## config.mk

```make
export PLATFORM = asap7
export DESIGN_NAME = if_fetch_unit
export DESIGN_NICKNAME = d
export VERILOG_FILES = /design/src/rtl/if_fetch_unit_pkg.sv /design/src/rtl/if_inst_queue.sv /design/src/rtl/if_fetch_unit.sv
export SDC_FILE = /design/constraint.sdc
export NUM_CORES = 1
export LEC_CHECK = 0
export BUFFER_PORTS_ARGS = -buffer_cell BUFx2_ASAP7_75t_R
export CORE_ASPECT_RATIO = 1.75
export CORE_UTILIZATION = 64
export CORNER = TC
export DETAILED_ROUTE_END_ITERATION = 8
export GPL_TIMING_DRIVEN = 0
export PLACE_DENSITY_LB_ADDON = 0.08
export SYNTH_ARGS = -nofsm -noshare
export SYNTH_HDL_FRONTEND = slang
export SYNTH_SLANG_ARGS = --single-unit
export TNS_END_PERCENT = 100
```

## constraint.sdc

```tcl
# times in ps, capacitances in fF
create_clock -name clk -period 760 [get_ports clk]
set_input_delay 76 -clock clk [delete_from_list [all_inputs] [get_ports clk]]
set_output_delay 76 -clock clk [all_outputs]
set_load 2 [all_outputs]
```

## src/rtl/if_fetch_unit_pkg.sv

```systemverilog
// Shared widths, reset fetch address and instruction-queue payload for the fetch front end.
package if_fetch_unit_pkg;

  localparam int unsigned XLEN = 64;
  localparam int unsigned ILEN = 32;

  localparam logic [XLEN-1:0] PC_START_DEFAULT = 64'h0000_0000_8000_0000;
  localparam logic [XLEN-1:0] PC_STEP          = 64'd4;
  localparam logic [XLEN-1:0] PC_ALIGN_MASK    = ~64'd3;

  typedef struct packed {
    logic [XLEN-1:0] pc;
    logic [ILEN-1:0] inst;
  } fetch_entry_t;

endpackage

```

## src/rtl/if_inst_queue.sv

```systemverilog
// Circular FIFO of {pc, inst} entries between the fetch response path and decode.
module if_inst_queue
  import if_fetch_unit_pkg::*;
#(
  parameter int unsigned DEPTH = 2,
  parameter int unsigned CNT_W = $clog2(DEPTH + 1)
) (
  input  logic             clk,
  input  logic             rst_n,
  input  logic             push,
  input  logic             pop,
  input  logic             flush,
  input  fetch_entry_t     wr_data,
  output fetch_entry_t     head,
  output logic [CNT_W-1:0] count,
  output logic             empty,
  output logic             full
);

  localparam int unsigned PTR_W = $clog2(DEPTH);

  fetch_entry_t     mem [DEPTH];
  logic [PTR_W-1:0] wr_ptr;
  logic [PTR_W-1:0] rd_ptr;
  logic             do_push;
  logic             do_pop;

  assign empty   = (count == '0);
  assign full    = (count == CNT_W'(DEPTH));
  assign do_push = push && !full;
  assign do_pop  = pop && !empty;
  assign head    = mem[rd_ptr];

  // Storage is cleared on reset so an empty queue presents zero head data.
  always_ff @(posedge clk or negedge rst_n) begin
    if (!rst_n) begin
      for (int unsigned i = 0; i < DEPTH; i++) mem[i] <= '0;
    end else if (do_push && !flush) begin
      mem[wr_ptr] <= wr_data;
    end
  end

  always_ff @(posedge clk or negedge rst_n) begin
    if (!rst_n) begin
      wr_ptr <= '0;
      rd_ptr <= '0;
      count  <= '0;
    end else if (flush) begin
      wr_ptr <= '0;
      rd_ptr <= '0;
      count  <= '0;
    end else begin
      if (do_push) wr_ptr <= wr_ptr + PTR_W'(1);
      if (do_pop)  rd_ptr <= rd_ptr + PTR_W'(1);
      unique case ({do_push, do_pop})
        2'b10:   count <= count + CNT_W'(1);
        2'b01:   count <= count - CNT_W'(1);
        default: ;
      endcase
    end
  end

endmodule

```

## src/rtl/if_fetch_unit.sv

```systemverilog
// Instruction fetch front end: credit-limited imem requests, response queue, redirect flush.
// Optional IF_PERF_CNT_EN adds fetch/drop/stall performance counters.
module if_fetch_unit
  import if_fetch_unit_pkg::*;
#(
  parameter logic [XLEN-1:0] PC_START    = PC_START_DEFAULT,
  parameter int unsigned     QUEUE_DEPTH = 2
) (
  input  logic            clk,
  input  logic            rst_n,
  output logic            imem_req_valid,
  input  logic            imem_req_ready,
  output logic [XLEN-1:0] imem_req_addr,
  input  logic            imem_resp_valid,
  input  logic [ILEN-1:0] imem_resp_data,
  input  logic            redirect_valid,
  input  logic [XLEN-1:0] redirect_pc,
  output logic            inst_valid,
  input  logic            inst_ready,
  output logic [XLEN-1:0] inst_pc,
  output logic [ILEN-1:0] inst
`ifdef IF_PERF_CNT_EN
  ,
  output logic [XLEN-1:0] perf_fetch_cnt,
  output logic [XLEN-1:0] perf_drop_cnt,
  output logic [XLEN-1:0] perf_stall_cnt
`endif
);

  localparam int unsigned CNT_W = $clog2(QUEUE_DEPTH + 1);
  localparam int unsigned SUM_W = CNT_W + 1;

  logic [XLEN-1:0]  fetch_pc;
  logic [XLEN-1:0]  resp_pc;
  logic [XLEN-1:0]  redirect_target;
  logic [CNT_W-1:0] outstanding;
  logic [CNT_W-1:0] outstanding_next;
  logic [CNT_W-1:0] drop_cnt;
  logic [CNT_W-1:0] q_count;
  logic [SUM_W-1:0] credit_used;
  logic             fetch_en;
  logic             req_fire;
  logic             resp_drop;
  logic             push;
  logic             pop;
  logic             q_empty;
  logic             q_full;
  fetch_entry_t     q_wr;
  fetch_entry_t     q_head;

  assign redirect_target = redirect_pc & PC_ALIGN_MASK;
  assign credit_used     = SUM_W'(q_count) + SUM_W'(outstanding);

  // Queue slots are reserved at request time, so a response always has room.
  assign imem_req_valid = fetch_en && !redirect_valid
                       && (credit_used < SUM_W'(QUEUE_DEPTH))
                       && ((drop_cnt == '0) || (outstanding < CNT_W'(QUEUE_DEPTH)));
  assign imem_req_addr  = fetch_pc;
  assign req_fire       = imem_req_valid && imem_req_ready;

  assign resp_drop  = imem_resp_valid && (redirect_valid || (drop_cnt != '0));
  assign push       = imem_resp_valid && !resp_drop;
  assign pop        = inst_valid && inst_ready && !redirect_valid;
  assign q_wr       = {resp_pc, imem_resp_data};
  assign inst_valid = !q_empty;
  assign inst_pc    = q_head.pc;
  assign inst       = q_head.inst;

  always_comb begin
    outstanding_next = outstanding;
    unique case ({req_fire, imem_resp_valid})
      2'b10:   outstanding_next = outstanding + CNT_W'(1);
      2'b01:   outstanding_next = outstanding - CNT_W'(1);
      default: ;
    endcase
  end

  // Redirect wins: restart both PCs and drop whatever is still in flight.
  always_ff @(posedge clk or negedge rst_n) begin
    if (!rst_n) begin
      fetch_en    <= 1'b0;
      fetch_pc    <= PC_START;
      resp_pc     <= PC_START;
      outstanding <= '0;
      drop_cnt    <= '0;
    end else begin
      fetch_en    <= 1'b1;
      outstanding <= outstanding_next;
      if (redirect_valid) begin
        fetch_pc <= redirect_target;
        resp_pc  <= redirect_target;
        drop_cnt <= outstanding_next;
      end else begin
        if (req_fire) fetch_pc <= fetch_pc + PC_STEP;
        if (push)     resp_pc  <= resp_pc + PC_STEP;
        if (imem_resp_valid && (drop_cnt != '0)) drop_cnt <= drop_cnt - CNT_W'(1);
      end
    end
  end

  if_inst_queue #(
    .DEPTH (QUEUE_DEPTH),
    .CNT_W (CNT_W)
  ) u_queue (
    .clk     (clk),
    .rst_n   (rst_n),
    .push    (push),
    .pop     (pop),
    .flush   (redirect_valid),
    .wr_data (q_wr),
    .head    (q_head),
    .count   (q_count),
    .empty   (q_empty),
    .full    (q_full)
  );

  a_no_push_full: assert property (@(posedge clk) disable iff (!rst_n) !(push && q_full));

`ifdef IF_PERF_CNT_EN
  always_ff @(posedge clk or negedge rst_n) begin
    if (!rst_n) begin
      perf_fetch_cnt <= '0;
      perf_drop_cnt  <= '0;
      perf_stall_cnt <= '0;
    end else begin
      if (push)                    perf_fetch_cnt <= perf_fetch_cnt + XLEN'(1);
      if (resp_drop)               perf_drop_cnt  <= perf_drop_cnt + XLEN'(1);
      if (inst_valid && !inst_ready) perf_stall_cnt <= perf_stall_cnt + XLEN'(1);
    end
  end
`endif

endmodule

```

==> flow_summary.json <==
{
  "placed_area_um2": 303,
  "overflow": 0,
  "dp_hpwl_um": 5480,
  "end_kind": "flip-flop",
  "diodes": 0,
  "cts_tree": "done",
  "worstPathArrival_ps": 484,
  "worst_slew_pin_slew_ps": 214,
  "required_ps": 825,
  "htreeDepth": 1,
  "skew_ps": 11.6,
  "firstDrtPassIters": 4,
  "clk_path_buf_depth": 3,
  "path_clk_slew_ps": 25,
  "ios": 264,
  "p_total_uw": 1820,
  "fin_nets": 2608,
  "report.final.slew_viol_count": 0,
  "fp.coreArea_um2": 408,
  "wl_m4_um": 978,
  "synth.avg_cell_area_um2": 0.138,
  "grt_usage_pct": 16.4,
  "synth_area_leaders": "DFFASRHQNx1, OA21x2, NAND2x1, AO21x1, BUFx2",
  "vdd_drop_max_mv": 3.68,
  "crit_fanout": 9,
  "seq_area_um2": 122,
  "nFillCells": 2170,
  "ys_types": 34,
  "drtIter0Drc": 422,
  "routabilityCongestion": 0.708,
  "timing.final.crit_share_pct": 55.0,
  "timing.fmax_mhz": 2390,
  "wire_per_inst_um": 2.57,
  "yosys_warnings": 1,
  "worst_path_largest_cell_delay_ps": 83,
  "final_cell_mix": "BUFx2, TIEHIx1, DFFASRHQNx1",
  "cts.repair.resized": 0,
  "wirelength_um": 6970,
  "cts.sinks": 321,
  "p_leak_uw": 0.211,
  "grt_start_max_net_pins": 89,
  "syn-instance-count": 1903,
  "hold_violations": 0,
  "cts-hold-fix-buffers": 1,
  "power_density_nw_per_um2": 5870,
  "final_common_cell": "BUFx2",
  "vias": 21002,
  "root_buffer": "BUFx8",
  "setup_viol": 0,
  "grt_setup_unrepaired": "no",
  "drc": 0,
  "die_w_um": 17.3,
  "slew_headroom_pct": 33.3,
  "m2_length_um": 1870,
  "route.m3.wl_um": 3670,
  "path_cells": "OR4x1, BUFx3, OR4x1, OR2x2, BUFx2, OR4x1, XOR2x2, AO21x1",
  "min_path_type": "in2reg",
  "layout-drive-gt1-share_pct": 32.6,
  "fin_crit_ps": 418,
  "numCtsBuffers": 17,
  "maxCapViolCount": 0,
  "die_height_um": 28.8,
  "whs_ps": 5.39,
  "critPathKind": "reg2reg",
  "core.rowCount": 99,
  "area_delta_synth_final_pct": 17.9,
  "finish.instance_area_um2": 310,
  "start_util_pct": 64.5,
  "status": "complete, no violations",
  "portBuffers": 256,
  "grt_pass1_wl_um": 10500,
  "grt_pass1_vias": 19505,
  "synth_largest_area_cell": "DFFASRHQNx1",
  "via_per_inst": 7.74,
  "start_kind": "flip-flop",
  "multi_input_area_um2": 122,
  "clk_latency_ps": 91,
  "ys_seq_elements": 321,
  "reg2reg_depth": 8,
  "ys_seq_area_share_pct": 46.2,
  "netlist.area_leader.share_pct": 46.2,
  "whs_path_depth": 2,
  "crit_slowest_cell": "DFFASRHQNx1",
  "syn_area_um2": 263,
  "postCtsSetupBuffers": 0,
  "die-area_um2": 500,
  "postRouteAntennaNets": 0,
  "crit_top_cell": "OR4x1"
}
-- worst max-delay path: cells and delay by family, from the launching register on --
| kind | cells | cell delay (ps) |
|---|---|---|
| buffers and inverters | 2 | 62 |
| xor gates and xnor gates | 1 | 36 |
| AOI/OAI and AO/OA | 1 | 18 |
| and+or+nand+nor | 4 | 190 |
| DFF | 1 | 83 |
-- routing by layer --
metal	share of wire, %	vias to the layer above	GRT usage, %
M2	27	11291	33.2
M3	53	2001	36.7
M5	6.1	15	6.40
M7	0.32	-	0.457
M4	14	345	3.42
M1	-	7340	-
M6	0.057	10	0.0250
-- synth_stat cells, drive strengths merged --
cell,instances
AND2,121
AND3,22
AND4,9
AND5,2
AO21,173
AO22,13
AO221,22
AO222,4
AO32,30
AOI21,61
AOI211,5
AOI22,3
AOI221,2
BUF,152
DFFASRHQN,321
INV,198
NAND2,192
NOR2,83
NOR3,3
OA21,181
OA211,7
OA222,1
OAI21,23
OAI22,1
OR2,35
OR3,83
OR4,93
OR5,33
TIEHI,1
TIELO,1
XNOR2,15
XOR2,13
-- logic make-up after synthesis --
group	after synthesis	synth area share [%]
xor gates and xnor gates	28	1.71
AOI/OAI and AO/OA	526	21.0
and+or+nand+nor	676	23.5
buffers and inverters	350	7.52
other	2	0.0332
DFF	321	46.2
-- where the power goes --
part | total (uW) | switching (uW) | internal, uW
Sequential | 735 | 101 | 634
Combinational | 736 | 356 | 380
Clock | 351 | 173 | 178
Total | 1820 | 630 | 1190
-- area by class of cell --
| cell class | count | area share, % |
|---|---|---|
| inverters | 198 | 2.79 |
| well taps | 198 | 1.86 |
| clock buffers | 25 | 2.04 |
| plain buffers | 152 | 3.59 |
| flip-flops and latches | 321 | 39.2 |
| clock inverters | 4 | 0.207 |
| multi-input cells | 1230 | 39.2 |
| repair buffers | 260 | 6.49 |
| tie cells | 326 | 4.59 |
-- path summary, 6_finish.rpt --
kind	from	end	slack, ps
worst max-delay path	resp_pc[4]	resp_pc[45]	342
worst min-delay path	redirect_pc[31]	imem_req_addr[31]	5
worst max register to register	resp_pc[4]	resp_pc[45]	342
worst min register to register	resp_pc[61]	u_queue.mem[189]	67
max in group asynchronous	rst_n	imem_req_addr[52]	539
min in group asynchronous	rst_n	u_queue.mem[27]	8
-- per-stage QoR --
stage	util, %	setup slack (ps)	instances	setup TNS (ps)
final	76.0	342	2714	0
after global routing	76.0	337	2714	0
after CTS	76.0	345	2714	0
after detailed placement	74.3	353	2684	0
after global placement	73.9	-112	2681	-223
after floorplan	-	398	2227	0
-- sequential cells by signal (all words and copies together), names as in the netlist --
register        cells
resp_pc            62
u_queue.mem       188
drop_cnt            2
outstanding         2
imem_req_addr      62
u_queue.wr_ptr      1
fetch_en            1
u_queue.rd_ptr      1
u_queue.count       2
(Power assumes the default switching activity.)
